Note: the PDK is modified. The flow below ran on ASAP7 with modified .lib files, in which the cells' delays, pin capacitances and power were randomly rescaled. The results are therefore not those of the original ASAP7. The other PDK files (.lef, .gds, wire RC) are unchanged.

==> src/rtl/cpu_pkg.sv <==
// Shared constants, state encoding and helpers for the program-counter / fetch stage.
// Latency: n/a (declarations only).
// Backpressure: n/a (declarations only).
package cpu_pkg;

  // Address / PC width; has to match the width of the external PC adder.
  localparam int CPU_AW = 14;

  // Instruction word width.
  localparam int CPU_DW = 16;

  // PC value loaded on reset.
  localparam logic [CPU_AW-1:0] CPU_RESET_ADDR = 14'h0000;

  // Width of the optional delivered-instruction counter.
  localparam int CNT_W = 16;

  // Fetch FSM states; the encoding is fixed so it can be probed from outside.
  typedef enum logic [1:0] {
    INICIO     = 2'd0,
    PEDIR      = 2'd1,
    ESPERA_DEC = 2'd2
  } estado_t;

  // Saturating increment for the delivered-instruction counter.
  function automatic logic [CNT_W-1:0] inc_sat(input logic [CNT_W-1:0] v);
    return (v == {CNT_W{1'b1}}) ? v : v + CNT_W'(1);
  endfunction

endpackage

==> src/rtl/contador_programa_registro_inst.sv <==
// Instruction/PC holding register between fetch and decode; load sets valid, flush clears it.
// Latency: 1 cycle from load to valid output.
// Backpressure: contents held unchanged while neither load nor flush is asserted.
module registro_inst
  import cpu_pkg::*;
#(
  parameter int AW = CPU_AW,
  parameter int DW = CPU_DW
) (
  input  logic          clk,
  input  logic          rst,
  input  logic          carga,
  input  logic          vacia,
  input  logic [DW-1:0] dato,
  input  logic [AW-1:0] dir,
  output logic          valido,
  output logic [DW-1:0] inst,
  output logic [AW-1:0] inst_pc
);

  // Capture the fetched word and its address; a flush only drops the valid bit,
  // the stale word stays in place but is never presented as valid.
  always_ff @(posedge clk or posedge rst) begin
    if (rst) begin
      valido  <= 1'b0;
      inst    <= '0;
      inst_pc <= '0;
    end else if (carga) begin
      valido  <= 1'b1;
      inst    <= dato;
      inst_pc <= dir;
    end else if (vacia) begin
      valido  <= 1'b0;
    end
  end

endmodule

==> src/rtl/contador_programa.sv <==
// Program counter and fetch stage around the external PC adder; optional macro CONTADOR_PROGRAMA_CNT_EN adds inst_cnt.
// Latency: ack in the first PEDIR cycle gives inst_valid on the next cycle; one instruction per 2 cycles sustained.
// Backpressure: no new fetch is issued while decode holds inst_ready low; a branch always flushes the held instruction.
module contador_programa
  import cpu_pkg::*;
#(
  parameter int            AW         = CPU_AW,
  parameter int            DW         = CPU_DW,
  parameter logic [AW-1:0] RESET_ADDR = AW'(CPU_RESET_ADDR)
) (
  input  logic             clk,
  input  logic             rst,
  output logic [AW-1:0]    pc_actual,
  input  logic [AW-1:0]    pc_sig,
  input  logic             salto_en,
  input  logic [AW-1:0]    salto_dir,
  output logic             mem_req,
  output logic [AW-1:0]    mem_addr,
  input  logic             mem_ack,
  input  logic [DW-1:0]    mem_data,
  output logic             inst_valid,
  input  logic             inst_ready,
  output logic [DW-1:0]    inst_out,
  output logic [AW-1:0]    inst_pc
`ifdef CONTADOR_PROGRAMA_CNT_EN
  ,
  output logic [CNT_W-1:0] inst_cnt
`endif
);

  estado_t       estado;
  logic [AW-1:0] pc;
  logic [AW-1:0] salto_tgt;
  logic          salto_pend;
  logic          carga;
  logic          vacia;

  // The memory sees the registered PC directly; it only moves on ack or outside PEDIR,
  // which keeps the request address stable for the whole request.
  assign pc_actual = pc;
  assign mem_addr  = pc;

  // Accept the returned word only when no redirect is pending or arriving;
  // drop the held word when decode takes it or when a branch arrives.
  assign carga = (estado == PEDIR) && mem_ack && !salto_pend && !salto_en;
  assign vacia = (estado == ESPERA_DEC) && (salto_en || inst_ready);

  // Fetch FSM with the PC register, branch-pending latch and registered mem_req.
  always_ff @(posedge clk or posedge rst) begin
    if (rst) begin
      estado     <= INICIO;
      pc         <= RESET_ADDR;
      salto_tgt  <= RESET_ADDR;
      salto_pend <= 1'b0;
      mem_req    <= 1'b0;
    end else begin
      case (estado)
        INICIO: begin
          // Any ack arriving here belongs to an abandoned request and is ignored.
          estado  <= PEDIR;
          mem_req <= 1'b1;
          if (salto_en) begin
            pc <= salto_dir;
          end
        end

        PEDIR: begin
          if (mem_ack) begin
            if (salto_pend || salto_en) begin
              // Returned word belongs to the wrong path: discard it and refetch at the target.
              pc         <= salto_en ? salto_dir : salto_tgt;
              salto_pend <= 1'b0;
            end else begin
              pc      <= pc_sig;
              estado  <= ESPERA_DEC;
              mem_req <= 1'b0;
            end
          end else if (salto_en) begin
            // The address may not change mid-request, so remember the target until the ack.
            salto_pend <= 1'b1;
            salto_tgt  <= salto_dir;
          end
        end

        ESPERA_DEC: begin
          if (salto_en) begin
            pc      <= salto_dir;
            estado  <= PEDIR;
            mem_req <= 1'b1;
          end else if (inst_ready) begin
            estado  <= PEDIR;
            mem_req <= 1'b1;
          end
        end

        default: begin
          estado     <= INICIO;
          mem_req    <= 1'b0;
          salto_pend <= 1'b0;
        end
      endcase
    end
  end

  registro_inst #(
    .AW(AW),
    .DW(DW)
  ) u_registro_inst (
    .clk    (clk),
    .rst    (rst),
    .carga  (carga),
    .vacia  (vacia),
    .dato   (mem_data),
    .dir    (pc),
    .valido (inst_valid),
    .inst   (inst_out),
    .inst_pc(inst_pc)
  );

`ifdef CONTADOR_PROGRAMA_CNT_EN
  // Count instructions actually handed to decode; a same-cycle branch cancels the transfer.
  always_ff @(posedge clk or posedge rst) begin
    if (rst) begin
      inst_cnt <= '0;
    end else if (inst_valid && inst_ready && !salto_en) begin
      inst_cnt <= inc_sat(inst_cnt);
    end
  end
`endif

endmodule

==> config.mk <==
export PLATFORM = asap7
export DESIGN_NAME = contador_programa
export DESIGN_NICKNAME = d
export VERILOG_FILES = /design/src/rtl/cpu_pkg.sv /design/src/rtl/contador_programa_registro_inst.sv /design/src/rtl/contador_programa.sv
export SDC_FILE = /design/constraint.sdc
export NUM_CORES = 1
export LEC_CHECK = 0
export BUFFER_PORTS_ARGS = -buffer_cell BUFx2_ASAP7_75t_R
export CAP_MARGIN = 20
export CORE_MARGIN = 1
export CORE_UTILIZATION = 52
export CORNER = TC
export DETAILED_ROUTE_END_ITERATION = 10
export GPL_ROUTABILITY_DRIVEN = 0
export PLACE_DENSITY_LB_ADDON = 0.1
export SYNTH_ARGS = -nofsm -noshare
export SYNTH_HDL_FRONTEND = slang
export SYNTH_SLANG_ARGS = --single-unit
export TC_NLDM_LIB_FILES = /design/modified/asap7sc7p5t_AO_RVT_TT_nldm_211120.lib /design/modified/asap7sc7p5t_INVBUF_RVT_TT_nldm_220122.lib /design/modified/asap7sc7p5t_OA_RVT_TT_nldm_211120.lib /design/modified/asap7sc7p5t_SIMPLE_RVT_TT_nldm_211120.lib /design/modified/asap7sc7p5t_SEQ_RVT_TT_nldm_220123.lib
==> constraint.sdc <==
# times in ps, capacitances in fF
create_clock -name clk -period 590 [get_ports clk]
set_input_delay 59 -clock clk [delete_from_list [all_inputs] [get_ports clk]]
set_output_delay 59 -clock clk [all_outputs]
set_load 0.5 [all_outputs]
==> asap7_excerpts/config.mk <==
# Some lines of asap7/config.mk
# A value set with ?= is a default, which the design's own settings replace.
export DONT_USE_CELLS          = *x1p*_ASAP7* *xp*_ASAP7*
export DONT_USE_CELLS          += SDF* ICG*
export PLACE_DENSITY ?= 0.60
export MIN_ROUTING_LAYER       ?= M2
export MIN_CLK_ROUTING_LAYER   ?= M4
export MAX_ROUTING_LAYER       ?= M7
==> asap7_excerpts/tech.lef <==
# Some lines of asap7/lef/asap7_tech_1x_201209.lef
LAYER M1
  TYPE ROUTING ;
  DIRECTION VERTICAL ;
  PITCH 0.036 ;
  WIDTH 0.018 ;
END M1
LAYER M2
  TYPE ROUTING ;
  DIRECTION HORIZONTAL ;
  WIDTH 0.018 ;
  PITCH 0.045 0.036 ;
END M2
LAYER M3
  TYPE ROUTING ;
  DIRECTION VERTICAL ;
  PITCH 0.036 ;
  WIDTH 0.018 ;
END M3
LAYER M4
  TYPE ROUTING ;
  DIRECTION HORIZONTAL ;
  PITCH 0.048 ;
  WIDTH 0.024 ;
END M4
LAYER M5
  TYPE ROUTING ;
  DIRECTION VERTICAL ;
  PITCH 0.048 ;
  WIDTH 0.024 ;
END M5
LAYER M6
  TYPE ROUTING ;
  DIRECTION HORIZONTAL ;
  PITCH 0.064 ;
  WIDTH 0.032 ;
END M6
LAYER M7
  TYPE ROUTING ;
  DIRECTION VERTICAL ;
  PITCH 0.064 ;
  WIDTH 0.032 ;
  TYPE ROUTING ;
  DIRECTION VERTICAL ;
END M7
# Some lines of asap7/lef/asap7sc7p5t_28_R_1x_220121a.lef
SITE asap7sc7p5t
  CLASS CORE ;
  SIZE 0.054 BY 0.270 ;
END asap7sc7p5t
==> asap7_excerpts/setRC.tcl <==
# Some lines of asap7/setRC.tcl
# Resistance in kohm and capacitance in fF, per um of wire. Final timing uses extracted values instead.
set_layer_rc -layer M2 -resistance 4.62311E-02 -capacitance 1.84542E-01
set_layer_rc -layer M3 -resistance 3.63251E-02 -capacitance 1.53955E-01
set_layer_rc -layer M4 -resistance 2.03083E-02 -capacitance 1.89434E-01
set_layer_rc -layer M5 -resistance 1.93005E-02 -capacitance 1.71593E-01
set_layer_rc -layer M6 -resistance 1.18619E-02 -capacitance 1.76146E-01
set_layer_rc -layer M7 -resistance 1.25311E-02 -capacitance 1.47030E-01
set_wire_rc -signal -resistance 3.23151E-02 -capacitance 1.73323E-01
set_wire_rc -clock -resistance 5.13971E-02 -capacitance 1.44549E-01
==> asap7_excerpts/modified/cells.lib <==
/* Modified .lib (not the original ASAP7 values) */
/* Excerpt of the modified library that the flow read. It holds, for a selection of cell families,
   the type with the most total area after synthesis of run 1. Some cells of the worst setup path
   after synthesis of run 1 are included. Delay tables are given for some arcs of that path, cut to
   the rows and columns near its slews and loads. Where several tables fit an arc's edges, the
   slowest sets its delay; tables that set no delay on this path are left out. Further tables are
   examples, with their first few index points only. Units and nominal conditions, the same in each
   file, are given once. Everything else is left out. */
/* /design/modified/asap7sc7p5t_AO_RVT_TT_nldm_211120.lib (modified) */
library (asap7sc7p5t_AO_RVT_TT_nldm_211120) {
  delay_model : table_lookup;
  capacitive_load_unit (1,ff);
  leakage_power_unit : "1pW";
  time_unit : "1ps";
  voltage_unit : "1V";
  input_threshold_pct_fall : 50;
  input_threshold_pct_rise : 50;
  nom_voltage : 0.7;
  output_threshold_pct_fall : 50;
  output_threshold_pct_rise : 50;
  slew_lower_threshold_pct_fall : 10;
  slew_lower_threshold_pct_rise : 10;
  slew_upper_threshold_pct_fall : 90;
  slew_upper_threshold_pct_rise : 90;
  lu_table_template (delay_template_7x7_x1) {
    variable_1 : input_net_transition;
    variable_2 : total_output_net_capacitance;
  }
  cell (AO21x1_ASAP7_75t_R) {
    area : 0.08748;
    leakage_power () {
      value : 274.213;
    }
    pin (Y) {
      direction : output;
      function : "(A1 * A2) + (B)";
      max_capacitance : 46.08;
      timing () {
        related_pin : "A1";
        timing_sense : positive_unate;
        timing_type : combinational;
        cell_rise (delay_template_7x7_x1) {
          index_1 ("5, 10");
          index_2 ("0.72, 1.44");
          values ( \
            "11.7799, 14.092", \
            "12.5627, 14.8737" \
          );
        }
      }
    }
    pin (A1) {
      direction : input;
      capacitance : 0.522663;
    }
    pin (A2) {
      direction : input;
      capacitance : 0.535819;
    }
    pin (B) {
      direction : input;
      capacitance : 0.536493;
    }
  }
}
/* /design/modified/asap7sc7p5t_INVBUF_RVT_TT_nldm_220122.lib (modified) */
library (asap7sc7p5t_INVBUF_RVT_TT_nldm_211120) {
  lu_table_template (delay_template_7x7_x1) {
    variable_1 : input_net_transition;
    variable_2 : total_output_net_capacitance;
  }
  power_lut_template (power_template_7x7_x1) {
    variable_1 : input_transition_time;
    variable_2 : total_output_net_capacitance;
  }
  cell (BUFx12f_ASAP7_75t_R) {
    area : 0.26244;
    pin (Y) {
      direction : output;
      function : "A";
      max_capacitance : 368.64;
      timing () {
        related_pin : "A";
        timing_sense : positive_unate;
        timing_type : combinational;
        cell_fall (delay_template_7x7_x1) {
          index_1 ("10, 20, 40");
          index_2 ("5.76, 11.52");
          values ( \
            "14.8595, 16.8004", \
            "17.7304, 19.6642", \
            "22.6228, 24.6204" \
          );
        }
      }
    }
    pin (A) {
      direction : input;
      capacitance : 1.89773;
    }
  }
  cell (BUFx6f_ASAP7_75t_R) {
    area : 0.1458;
    leakage_power () {
      value : 1043.64;
    }
    pin (Y) {
      direction : output;
      function : "A";
      max_capacitance : 184.32;
      timing () {
        related_pin : "A";
        timing_sense : positive_unate;
        timing_type : combinational;
        cell_rise (delay_template_7x7_x1) {
          index_1 ("10, 20");
          index_2 ("2.88, 5.76, 11.52");
          values ( \
            "13.4643, 15.4458, 18.9379", \
            "16.1749, 18.1484, 21.6259" \
          );
        }
      }
      internal_power () {
        related_pin : "A";
        rise_power (power_template_7x7_x1) {
          index_1 ("5, 10");
          index_2 ("2.88, 5.76, 11.52");
          values ( \
            "0.335482, 0.350679, 0.365835", \
            "0.328575, 0.342681, 0.358014" \
          );
        }
      }
    }
    pin (A) {
      direction : input;
      capacitance : 0.974325;
    }
  }
  cell (INVx1_ASAP7_75t_R) {
    area : 0.04374;
    leakage_power () {
      value : 82.3657;
    }
    pin (Y) {
      direction : output;
      function : "!A";
      max_capacitance : 46.08;
    }
    pin (A) {
      direction : input;
      capacitance : 0.477345;
    }
  }
  cell (INVx2_ASAP7_75t_R) {
    area : 0.05832;
    pin (Y) {
      direction : output;
      function : "!A";
      max_capacitance : 92.16;
      timing () {
        related_pin : "A";
        timing_sense : negative_unate;
        timing_type : combinational;
        cell_fall (delay_template_7x7_x1) {
          index_1 ("40, 80");
          index_2 ("1.44, 2.88");
          values ( \
            "11.2138, 15.3745", \
            "14.6311, 20.3864" \
          );
        }
      }
    }
    pin (A) {
      direction : input;
      capacitance : 0.918464;
    }
  }
}
/* /design/modified/asap7sc7p5t_OA_RVT_TT_nldm_211120.lib (modified) */
library (asap7sc7p5t_OA_RVT_TT_nldm_211120) {
  lu_table_template (delay_template_7x7_x1) {
    variable_1 : input_net_transition;
    variable_2 : total_output_net_capacitance;
  }
  power_lut_template (power_template_7x7_x1) {
    variable_1 : input_transition_time;
    variable_2 : total_output_net_capacitance;
  }
  cell (OA21x2_ASAP7_75t_R) {
    area : 0.10206;
    leakage_power () {
      value : 510.349;
    }
    pin (Y) {
      direction : output;
      function : "(A1 * B) + (A2 * B)";
      max_capacitance : 92.16;
      timing () {
        related_pin : "B";
        timing_sense : positive_unate;
        timing_type : combinational;
        when : "(A1 * !A2)";
        cell_rise (delay_template_7x7_x1) {
          index_1 ("10, 20, 40");
          index_2 ("1.44, 2.88, 5.76");
          values ( \
            "23.6319, 27.4182, 34.003", \
            "25.9894, 29.7696, 36.3424", \
            "30.1741, 34.0002, 40.6306" \
          );
        }
      }
      internal_power () {
        related_pin : "B";
        when : "(!A1 * A2)";
        rise_power (power_template_7x7_x1) {
          index_1 ("5, 10");
          index_2 ("1.44, 2.88");
          values ( \
            "0.156185, 0.163733", \
            "0.152855, 0.160175" \
          );
        }
      }
    }
    pin (A1) {
      direction : input;
      capacitance : 0.399372;
    }
    pin (A2) {
      direction : input;
      capacitance : 0.421122;
    }
    pin (B) {
      direction : input;
      capacitance : 0.412311;
    }
  }
}
/* /design/modified/asap7sc7p5t_SIMPLE_RVT_TT_nldm_211120.lib (modified) */
library (asap7sc7p5t_SIMPLE_RVT_TT_nldm_211120) {
  lu_table_template (delay_template_7x7_x1) {
    variable_1 : input_net_transition;
    variable_2 : total_output_net_capacitance;
  }
  cell (AND4x1_ASAP7_75t_R) {
    area : 0.10206;
    leakage_power () {
      value : 139.113;
    }
    pin (Y) {
      direction : output;
      function : "(A * B * C * D)";
      max_capacitance : 46.08;
      timing () {
        related_pin : "A";
        timing_sense : positive_unate;
        timing_type : combinational;
        cell_rise (delay_template_7x7_x1) {
          index_1 ("5, 10, 20");
          index_2 ("0.72, 1.44, 2.88");
          values ( \
            "27.737, 32.0815, 39.4333", \
            "28.9258, 33.3075, 40.6051", \
            "31.678, 36.0178, 43.3446" \
          );
        }
      }
    }
    pin (A) {
      direction : input;
      capacitance : 0.582728;
    }
    pin (B) {
      direction : input;
      capacitance : 0.541471;
    }
    pin (C) {
      direction : input;
      capacitance : 0.538318;
    }
    pin (D) {
      direction : input;
      capacitance : 0.556423;
    }
  }
  cell (NAND2x1_ASAP7_75t_R) {
    area : 0.08748;
    leakage_power () {
      value : 174.26;
    }
    pin (Y) {
      direction : output;
      function : "(!A) + (!B)";
      max_capacitance : 46.08;
      timing () {
        related_pin : "B";
        timing_sense : negative_unate;
        timing_type : combinational;
        cell_rise (delay_template_7x7_x1) {
          index_1 ("5, 10");
          index_2 ("0.72, 1.44");
          values ( \
            "6.56682, 8.95643", \
            "7.92636, 10.2715" \
          );
        }
      }
    }
    pin (A) {
      direction : input;
      capacitance : 0.881263;
    }
    pin (B) {
      direction : input;
      capacitance : 0.881395;
    }
  }
  cell (OR3x1_ASAP7_75t_R) {
    area : 0.08748;
    leakage_power () {
      value : 259.808;
    }
    pin (Y) {
      direction : output;
      function : "(A) + (B) + (C)";
      max_capacitance : 46.08;
    }
    pin (A) {
      direction : input;
      capacitance : 0.408141;
    }
    pin (B) {
      direction : input;
      capacitance : 0.381613;
    }
    pin (C) {
      direction : input;
      capacitance : 0.38181;
    }
  }
  cell (OR5x1_ASAP7_75t_R) {
    area : 0.11664;
    pin (Y) {
      direction : output;
      function : "(A) + (B) + (C) + (D) + (E)";
      max_capacitance : 46.08;
      timing () {
        related_pin : "B";
        timing_sense : positive_unate;
        timing_type : combinational;
        cell_fall (delay_template_7x7_x1) {
          index_1 ("10, 20, 40");
          index_2 ("0.72, 1.44, 2.88");
          values ( \
            "29.7686, 33.0396, 38.2525", \
            "31.2965, 34.5708, 39.7893", \
            "34.4565, 37.6853, 42.8994" \
          );
        }
      }
    }
    pin (A) {
      direction : input;
      capacitance : 0.356496;
    }
    pin (B) {
      direction : input;
      capacitance : 0.32407;
    }
    pin (C) {
      direction : input;
      capacitance : 0.322924;
    }
    pin (D) {
      direction : input;
      capacitance : 0.323359;
    }
    pin (E) {
      direction : input;
      capacitance : 0.349101;
    }
  }
  cell (TIEHIx1_ASAP7_75t_R) {
    area : 0.04374;
    leakage_power () {
      value : 1.47308;
    }
    pin (H) {
      direction : output;
      function : "1";
    }
  }
}
/* /design/modified/asap7sc7p5t_SEQ_RVT_TT_nldm_220123.lib (modified) */
library (asap7sc7p5t_SEQ_RVT_TT_nldm_220123) {
  lu_table_template (delay_template_7x7) {
    variable_1 : input_net_transition;
    variable_2 : total_output_net_capacitance;
  }
  power_lut_template (passive_power_template_7x1) {
    variable_1 : input_transition_time;
  }
  cell (DFFASRHQNx1_ASAP7_75t_R) {
    area : 0.37908;
    leakage_power () {
      value : 418.405;
    }
    pin (QN) {
      direction : output;
      function : "IQN";
      max_capacitance : 46.08;
      timing () {
        related_pin : "CLK";
        timing_sense : non_unate;
        timing_type : rising_edge;
        cell_rise (delay_template_7x7) {
          index_1 ("5, 10");
          index_2 ("2.88, 5.76, 11.52");
          values ( \
            "66.9516, 81.482, 106.489", \
            "68.7323, 83.2636, 108.271" \
          );
        }
      }
    }
    pin (CLK) {
      direction : input;
      capacitance : 0.3194;
      internal_power () {
        when : "(!D * !RESETN * !SETN * !QN)";
        rise_power (passive_power_template_7x1) {
          index_1 ("5, 10");
          values ( \
            "0.261674, 0.258826" \
          );
        }
      }
    }
    pin (D) {
      direction : input;
      capacitance : 0.387559;
    }
    pin (RESETN) {
      direction : input;
      capacitance : 0.510455;
    }
    pin (SETN) {
      direction : input;
      capacitance : 0.74482;
    }
    ff (IQN,IQNN) {
      clear : "!SETN";
      clocked_on : "CLK";
      next_state : "!D";
      preset : "!RESETN";
    }
  }
}
# results with the modified .lib
**Cells and area after synthesis of run 1, for the excerpt's cell types**

Instances and area:

| cell type | number | total area (µm²) |
|---|---|---|
| DFFASRHQNx1 | 62 | 23.503 |
| BUFx6f | 49 | 7.144 |
| OA21x2 | 60 | 6.124 |
| NAND2x1 | 47 | 4.112 |
| INVx1 | 62 | 2.712 |
| OR3x1 | 28 | 2.449 |
| AND4x1 | 13 | 1.327 |
| BUFx12f | 3 | 0.787 |
| AO21x1 | 2 | 0.175 |
| OR5x1 | 1 | 0.117 |
| INVx2 | 1 | 0.058 |
| TIEHIx1 | 1 | 0.044 |
| types not in the excerpt (13) | 83 | 7.946 |
| all cells | 412 | 56.498 |

**Cell delays on the worst setup path before layout of run 1**

OpenSTA, ideal clock, no wires.

- Path kind: register -> register
- Clock arrival at the launching flip-flop: 0.0 ps

Arc by arc:

| cell type | timing arc | edges | input transition (ps) | load (fF) | arc delay (ps) |
|---|---|---|---|---|---|
| DFFASRHQNx1 | CLK -> QN | rise -> rise | 0.0 | 3.25 | 67.1 |
| INVx2 | A -> Y | rise -> fall | 43.7 | 2.79 | 15.6 |
| OR5x1 | B -> Y | fall -> fall | 17.2 | 0.97 | 32.0 |
| BUFx6f | A -> Y | fall -> fall | 13.0 | 10.05 | 19.5 |
| BUFx12f | A -> Y | fall -> fall | 13.2 | 8.81 | 16.8 |
| NAND2x1 | B -> Y | fall -> rise | 8.6 | 0.41 | 6.5 |
| OA21x2 | B -> Y | rise -> rise | 12.0 | 0.97 | 22.9 |
| BUFx6f | A -> Y | rise -> rise | 10.6 | 0.39 | 11.9 |

- Arrival: 192.3 ps
- Data required time: 571.4 ps
- Path slack: 379.1 ps

# results with the modified .lib
==> results of run 1 <==
sequential cells by signal, summed over array words and instances, names as in the netlist:
signal	cells
u_registro_inst.inst	16
u_registro_inst.valido	1
salto_tgt	14
mem_addr	14
u_registro_inst.inst_pc	14
salto_pend	1
estado	2
power groups by stage:
stage,clock network [mW],registers (mW),logic (mW)
2_1_floorplan,0,0.225,0.230
3_3_place_gp,0,0.230,0.190
3_5_place_dp,0,0.230,0.193
4_1_cts,0.0608,0.227,0.194
5_1_grt,0.0644,0.230,0.206
6_report,0.0586,0.227,0.191
metrics by stage:
step	total power, mW	setup slack [ps]	instances	utilization [%]
after floorplan	0.455	379	473	-
after global placement	0.420	307	564	54.6
after detailed placement	0.423	299	564	54.6
after CTS	0.482	296	579	55.9
after global routing	0.501	272	579	55.9
final	0.476	285	579	55.9
routing by layer:
| layer | vias up | part of all wire [%] | GRT usage [%] | wire (um) |
|---|---|---|---|---|
| M5 | 0 | 7.0 | 4.11 | 66 |
| M6 | 0 | 0 | 0 | 0 |
| M3 | 242 | 41 | 12.6 | 385 |
| M2 | 1757 | 39 | 18.5 | 373 |
| M1 | 1348 | - | - | - |
| M7 | - | 0 | 0 | 0 |
| M4 | 73 | 13 | 3.37 | 120 |
cell usage in the layout, fill, tap and decap left out:
master,n
BUFx2,117
INVx1,62
DFFASRHQNx1,62
TIEHIx1,62
OA21x2,60
NAND2x1,47
OR3x1,28
OR2x2,14
OA22x2,14
AND4x1,13
INVx3,3
OR4x1,3
AND2x2,3
AO21x1,2
BUFx8,2
BUFx6f,2
BUFx3,2
INVx2,1
OR5x1,1
INVx6,1
OA211x2,1
OAI21x1,1
AND2x4,1
AO32x1,1
critical path, cell delays in order, from the launching register on:
cell and delay (ps):
DFFASRHQNx1 97, INVx2 35, OR5x1 34, BUFx3 45, NAND2x1 22, OA21x2 24
area by class of cell:
cell class	instances	area (um2)
clock buffer	13	1.30
clock inverter	2	0.146
fill	620	46.9
inverter	65	2.96
multi-input combinational	189	18.6
sequential	62	23.5
tap	76	2.22
tie	62	2.71
timing repair buffer	110	8.05
kinds of logic after synthesis:
kind of cell | after synthesis
AND/OR/NAND/NOR | 110
buffers and inverters | 160
flip-flops | 62
other | 1
AO/OA/AOI/OAI | 79
worst min-delay path by stage:
stage / to / slack, ps / from
after floorplan: u_registro_inst.valido$_DFFE_PP0P_ / 53 / u_registro_inst.valido$_DFFE_PP0P_
after global placement: u_registro_inst.valido$_DFFE_PP0P_ / 55 / u_registro_inst.valido$_DFFE_PP0P_
after detailed placement: u_registro_inst.valido$_DFFE_PP0P_ / 56 / u_registro_inst.valido$_DFFE_PP0P_
after CTS: estado[1]$_DFFE_PP0P_ / 24 / inst_ready
after global routing: estado[1]$_DFFE_PP0P_ / 22 / inst_ready
final: estado[1]$_DFFE_PP0P_ / 25 / inst_ready
==> metrics, run 1 <==
run status complete, no violations; clk buf depth 2; LEAKAGE approximately 84 nW; Combinational Power Share about two fifths; total die area approximately 150 um2; total track usage 7.69%; routed length per instance about 1.6 um; Post-CTS Resized 0; total CTS buffers 9; clock skew around 3.2 ps; post-synthesis simple-gate area fraction ~18%; Top FF cell, synth DFFASRHQNx1; DR vias 3420; class of the worst hold path input port to register; Yosys top cell by area DFFASRHQNx1; Hold Slack ~25 ps; I/O Buffers 108; CP endpoint kind register; clock latency on the worst-skew pair ~46 ps; io pins about 110; drt total wl ~950 um; reg2reg start salto_pend$_DFFE_PP0P_; Initial Util about 53%; synthesized flop and latch total 62; vias in the first global route around 3300; Psw between 0.1 and 0.15 mW; VDD IR max 2.73 mV; pin count of the biggest net entering global routing 63; worst r2r dst u_registro_inst.inst_pc[0]$_DFFE_PP0P_; synthesized cell area approximately 56 um2; first-pass GRT wire length about 1.5 mm; P&R area growth vs syn 5.34%; H-tree depth 3; register area share after synthesis about two fifths; clock sink total a little over 60; post-CTS setup buffer count 0; via density per instance ~5.9; worst r2r path cells 5; Setup crit start kind register; asr flop ratio synth 100%; Reg power frac a little under half; area share of xor/xnor cells in the synthesized design 0%; initial drt markers 96; post-DP HPWL approximately 710 um; Setup CP Type register to register; TritonRoute pass-1 iters 3; final hold viol count 0; Synth top area share between 40% and 50%; Net Sw Frac approximately 30%; Ys Warns 1; largest family of logic cells by synthesized area buffers and inverters; Die Wd roughly 12 um; Placed Area 58.1 um2; proportion of layout cells with a drive suffix above 1 between 40% and 50%; final setup vio count 0; clk root buf BUFx2; power share of the clock group 12.3%; commonest cells in the netlist 62 x DFFASRHQNx1, 62 x INVx1, 60 x OA21x2; fraction of the mapped netlist area in compound gates 15.4%; Worst Setup EP u_registro_inst.inst_pc[0]$_DFFE_PP0P_; Tightest Pin Transition about 150 ps; Max-Cap Viols 0; Power Density ~8000 nW/um2; Diodes inserted 0; height of the die 12.4 um; Worst Path Arrival approximately 330 ps; RSZ-0062 raised after global routing false; Final Instance Area around 60 um2; f_max ~3.3 GHz; core area 106 um2; Power Internal approximately 0.33 mW; fin nets approximately 550; CTS tree done; DRC 0; Slew HR 52.7%; Hold Crit Depth 3; Post-Synthesis Cells roughly 410; Synth area leaders DFFASRHQNx1 42%, BUFx6f 13%, OA21x2 11%, NAND2x1 7.3%, INVx1 4.8%; mean area per synthesized cell ~0.14 um2; clk slew on worst S/H paths ~20 ps; Site Rows 38; fin crit period between 300 and 400 ps; Setup crit start salto_pend$_DFFE_PP0P_; Req. time, crit path between 600 and 700 ps; Adder-Cell Fraction of Synth Area 0%; antenna violation net count after detailed routing 0; Reg2Reg Setup Slack around 280 ps; Post-CTS Hold Fix Bufs 0; Setup TNS 0 ps; Crit Path Max Fanout 62; fin crit share around 52%; Final Max Slew Viols 0; Congestion Overflow GR 0; Unique masters post-synth 25
No activity file was read; power rests on OpenSTA's default activity.
==> run 2, diff against run 1 <==
==> constraint.sdc (replaced) <==
# times in ps, capacitances in fF
create_clock -name clk -period 305 [get_ports clk]
set_input_delay 30.5 -clock clk [delete_from_list [all_inputs] [get_ports clk]]
set_output_delay 30.5 -clock clk [all_outputs]
set_load 0.5 [all_outputs]
# results with the modified .lib
==> run 2 against run 1 <==
  * Clock-buffer cell count up 2
  * Register-to-register slack worse by 230 ps
  * Die area stayed put
  * Global-route usage up 0.12 points
  * Cell count increased by 4.5%
  * Combinational power increased by 98%
  * Non-clock buffer count increased by 25
  * Core utilization rose by 1.8 points
  * Fmax is 23% higher
  * Final area rose by 3.2%
  * Critical path depth grew 1
==> metrics, run 2 (synthesis gave the netlist of run 1 again) <==
height of the die about 12 um; Tightest Pin Transition approximately 120 ps; DRC 0; clock skew between 2 and 3 ps; Worst Path Arrival roughly 280 ps; drt total wl just under 1 mm; vias in the first global route ~3300; Power Density approximately 15000 nW/um2; Final Max Slew Viols 0; CP endpoint kind register; Die Wd roughly 12 um; Req. time, crit path 333 ps; via density per instance between 5 and 6; power share of the clock group 12.4%; Reg power frac 46.9%; Setup crit start kind register; P&R area growth vs syn 8.75%; M4 WL ~110 um; pin count of the biggest net entering global routing 63; first-pass GRT wire length ~1.5 mm; core area 106 um2; Top reg by flops u_registro_inst.inst; run status complete, no violations; worst r2r path cells 6; fin nets about 570; Reg2Reg Setup Slack 58 ps; fin crit period 247 ps; f_max between 4 and 5 GHz; DR vias between 3000 and 4000; placed insts ~570; LEAKAGE between 80 and 90 nW; TritonRoute pass-1 iters 4; final setup vio count 0; total CTS buffers 9; Post-Layout Cell Count roughly 610; fin crit share 81.0%; Initial Util a little over half; clk root buf BUFx2; I/O Buffers roughly 110; Congestion Overflow GR 0; Setup CP Type register to register; CP cell instances BUFx3 > INVx2 > OR5x1 > BUFx6f > NAND2x1 > OA21x2; Placed Area approximately 58 um2; total power around 0.93 mW; max layer used M5; CTS tree done; routed length per instance about 1.6 um; DR WL M3 roughly 410 um; CP peak stage delay about 57 ps; Max-Cap Viols 0; Diodes inserted 0; Combinational Power Share about 41%; RSZ-0062 raised after global routing false; max reg flops 16; total track usage under 10%; Hold Crit Depth 2; Slew HR ~63%; total die area around 150 um2; VDD IR max ~5.7 mV; Final Instance Area around 61 um2; most common cell after layout, fill and taps aside BUFx2; antenna violation net count after detailed routing 0; Crit Path Max Fanout 62; io pins around 110; Slowest cell on crit path DFFASRHQNx1; clk slew on worst S/H paths between 20 and 25 ps; final hold viol count 0; proportion of layout cells with a drive suffix above 1 46.7%; clock latency on the worst-skew pair between 40 and 50 ps; post-DP HPWL roughly 700 um; Site Rows 38; clock sink total 62; # fillers ~590; Net Sw Frac ~30%; Post-CTS Resized 0; class of the worst hold path input port to register; leading cell types in the layout, fill and taps excluded 142 x BUFx2, 62 x INVx1, 62 x DFFASRHQNx1, 62 x TIEHIx1, 60 x OA21x2; clk buf depth 2; M2 wire length ~380 um; Psw about 0.28 mW; H-tree depth 3; Setup TNS 0 ps; Power Internal around 0.65 mW; initial drt markers between 60 and 70
==> run 2: worst paths after layout <==
path / startpoint / endpoint
worst max-delay path: salto_pend$_DFFE_PP0P_ / u_registro_inst.inst_pc[2]$_DFFE_PP0P_
worst min-delay path: salto_dir[6] / salto_tgt[6]$_DFFE_PP0P_
worst max register to register: salto_pend$_DFFE_PP0P_ / u_registro_inst.inst_pc[2]$_DFFE_PP0P_
worst min register to register: u_registro_inst.valido$_DFFE_PP0P_ / u_registro_inst.valido$_DFFE_PP0P_
max in group asynchronous: rst / salto_tgt[10]$_DFFE_PP0P_
min in group asynchronous: rst / u_registro_inst.inst_pc[8]$_DFFE_PP0P_
==> run 2: layout make-up <==
| cell class | instances | area [um2] | area share (%) |
|---|---|---|---|
| clock inverters | 1 | 0.0729 | 0.119 |
| clock buffers | 15 | 1.39 | 2.25 |
| tie cells | 62 | 2.71 | 4.41 |
| well taps | 76 | 2.22 | 3.61 |
| repair buffers | 135 | 9.96 | 16.2 |
| flip-flops and latches | 62 | 23.5 | 38.3 |
| inverters | 65 | 2.96 | 4.82 |
| multi-input cells | 189 | 18.6 | 30.3 |
==> run 2: routing by layer <==
layer  global-route usage (%)  up-vias
M3                       13.1      209
M5                       4.55        0
M4                       2.92       73
M6                          0        0
M7                          0        -
M1                          -     1399
M2                       18.5     1850
==> run 2: power groups by stage <==
stage | registers (mW) | logic, mW | clock network [mW]
after floorplan | 0.435 | 0.445 | 0
after CTS | 0.436 | 0.381 | 0.119
after global routing | 0.442 | 0.408 | 0.127
final | 0.435 | 0.378 | 0.115
after detailed placement | 0.442 | 0.377 | 0
after global placement | 0.442 | 0.374 | 0
==> run 2: critical path, delay by kind of cell (launching register included) <==
kind | cells | cell delay (ps)
compound gates | 1 | 23
flops | 1 | 57
buf+inv | 3 | 70
simple gates | 2 | 53
==> run 2: timing repair <==
| item | in CTS | in global routing |
|---|---|---|
| endpoints found under the setup margin | 0 | 0 |
| setup buffers | 0 | 0 |
| hold endpoints to repair | 11 | 12 |
| hold buffers | 11 | 12 |
==> run 2: per-stage QoR <==
stage | util (%) | setup WS (ps) | hold slack, ps
detailed placement | 54.8 | 72.4 | 48.4
global route | 57.8 | 57.1 | 0.126
CTS | 56.9 | 66.6 | 0.0232
floorplan | - | 94.1 | 33.4
global placement | 54.8 | 74.4 | 48.1
finish | 57.8 | 57.9 | 6.00
==> run 3, diff against run 2 <==
--- a/config.mk
+++ b/config.mk
@@ -8,7 +8,7 @@
 export BUFFER_PORTS_ARGS = -buffer_cell BUFx2_ASAP7_75t_R
 export CAP_MARGIN = 20
 export CORE_MARGIN = 1
-export CORE_UTILIZATION = 52
+export CORE_UTILIZATION = 50
 export CORNER = TC
 export DETAILED_ROUTE_END_ITERATION = 10
 export GPL_ROUTABILITY_DRIVEN = 0
==> constraint.sdc (replaced) <==
# times in ps, capacitances in fF
create_clock -name clk -period 200 [get_ports clk]
set_input_delay 20 -clock clk [delete_from_list [all_inputs] [get_ports clk]]
set_output_delay 20 -clock clk [all_outputs]
set_load 0.5 [all_outputs]
# results with the modified .lib
==> run 3 against run 2 <==
  * Clock skew grew 0.39 ps
  * Sequential power rose by 53%
  * Clock power up 44%
  * Global-route usage hardly changed
  * Wire length up 2.7%
  * Via count up 3.9%
  * Worst hold slack got worse by 7.1 ps
  * First-iteration DRC count up 64%
  * Final area grew 4.5%
  * Cell count up 4.1%
  * Die area rose by 3.3%
  * The run now ends with hold timing, setup timing unresolved
==> metrics, run 3 (synthesis gave the netlist of run 1 again) <==
Setup crit start kind register; routed length per instance around 1.6 um; Reg2Reg Setup Slack -1 ps; Initial Util roughly half; CP top delay family flip-flops; final hold viol count 6; first-pass GRT wire length 1.64 mm; clock sink total 62; DRC 0; Req. time, crit path 227 ps; Slowest cell on crit path DFFASRHQNx1; cell mode on critical path BUFx6f; total track usage just under 8%; CP cell instances BUFx6f > OR4x1 > BUFx6f > NAND2x1 > OA21x2; CP peak stage delay slightly below 70 ps; worst slack, placed -9.03 ps; most common cell after layout, fill and taps aside BUFx2; io pins approximately 110; LEAKAGE 98.5 nW; clock skew ~3.3 ps; Die Wd ~13 um; Tightest Pin Transition about 120 ps; leading cell types in the layout, fill and taps excluded 151 x BUFx2, 62 x DFFASRHQNx1, 62 x TIEHIx1; clk root buf BUFx2; I/O Buffers 108; vias in the first global route 3450; drt total wl about 1000 um; proportion of layout cells with a drive suffix above 1 50.5%; H-tree depth 3; clock latency on the worst-skew pair roughly 45 ps; VDD IR max about 9 mV; fin crit period between 200 and 250 ps; clk buf depth 2; Slew HR 61.2%; Hold Slack -1.11 ps; f_max about 5 GHz; final setup vio count 3; CP endpoint kind register; Crit Path Max Fanout 28; total CTS buffers 9; run status finished with violations; initial drt markers 100; Worst Path Arrival 229 ps; Setup TNS -2.03 ps; failing checks hold timing, setup timing; antenna violation net count after detailed routing 0; Top reg by flops u_registro_inst.inst; clk slew on worst S/H paths about 20 ps; Power Density between 20000 and 25000 nW/um2; via density per instance ~5.8; total die area around 160 um2; post-DP HPWL about 720 um; height of the die ~13 um; Congestion Overflow GR 0; Diodes inserted 0; Site Rows 39; pin count of the biggest net entering global routing 63; max reg flops 16; P&R area growth vs syn 13.6%; TritonRoute pass-1 iters 3; core area 111 um2; worst setup margin -1.37 ps; fin nets slightly below 600; Setup CP Type register to register; fin crit share 101%; WP buf/inv 2; RSZ-0062 raised after global routing true; Final Max Slew Viols 0; Max-Cap Viols 0; DR vias 3667; CTS tree done; class of the worst hold path input port to asynchronous set/reset pin
==> run 3: worst min-delay path: cells and delay by family <==
kind	cells	cell delay (ps)
buf+inv	3	62
==> run 3: per-layer routing <==
layer | GRT usage, % | wire length [um]
M2 | 19.6 | 427
M3 | 12.9 | 430
M4 | 2.37 | 79
M5 | 4.00 | 58
M6 | 0 | 0
M7 | 0 | 0
==> run 3: cell type report <==
cell class	count	area, um2
Multi-Input combinational cell	191	19.3
Timing Repair Buffer	157	12.0
Tie cell	62	2.71
Fill cell	614	47.3
Tap cell	78	2.27
Inverter	65	2.97
Sequential cell	62	23.5
Clock buffer	13	1.20
Clock inverter	2	0.160
==> run 3: worst paths after layout <==
kind                       cells past startpoint                                endpoint                               start
min in group clk                               3     u_registro_inst.inst[3]$_DFFE_PP0P_                         mem_data[3]
setup reg to reg                               5                salto_tgt[2]$_DFFE_PP0P_               estado[0]$_DFFE_PP0P_
hold / removal                                 3  u_registro_inst.inst_pc[1]$_DFFE_PP0P_                                 rst
hold reg to reg                                1      u_registro_inst.valido$_DFFE_PP0P_  u_registro_inst.valido$_DFFE_PP0P_
setup / recovery                               5                salto_tgt[2]$_DFFE_PP0P_               estado[0]$_DFFE_PP0P_
max in group asynchronous                      3               salto_tgt[12]$_DFFE_PP0P_                                 rst
==> run 3: repair_timing <==
item,4_1_cts,5_1_grt
setup buffers,0,1
pin swaps,0,2
endpoints found under the setup margin,14,38
hold endpoints to repair,31,1
hold buffers,32,1
gates cloned,1,1
gates resized for setup,1,5
==> run 3: through the flow <==
step	utilization [%]	total power [mW]	hold slack (ps)	cells	area, um2
after floorplan	-	1.35	22.9	473	59.6
final	57.6	1.44	-1.11	630	64.2
after global routing	57.6	1.51	0.122	630	64.2
after detailed placement	53.8	1.27	37.9	579	59.9
after global placement	53.8	1.26	37.6	579	59.9
after CTS	57.2	1.45	3.55	627	63.7
==> run 3: power breakdown <==
group | total, mW | internal [mW] | switching [mW]
clock | 0.166 | 0.0656 | 0.101
combinational | 0.611 | 0.354 | 0.257
sequential | 0.664 | 0.581 | 0.0823
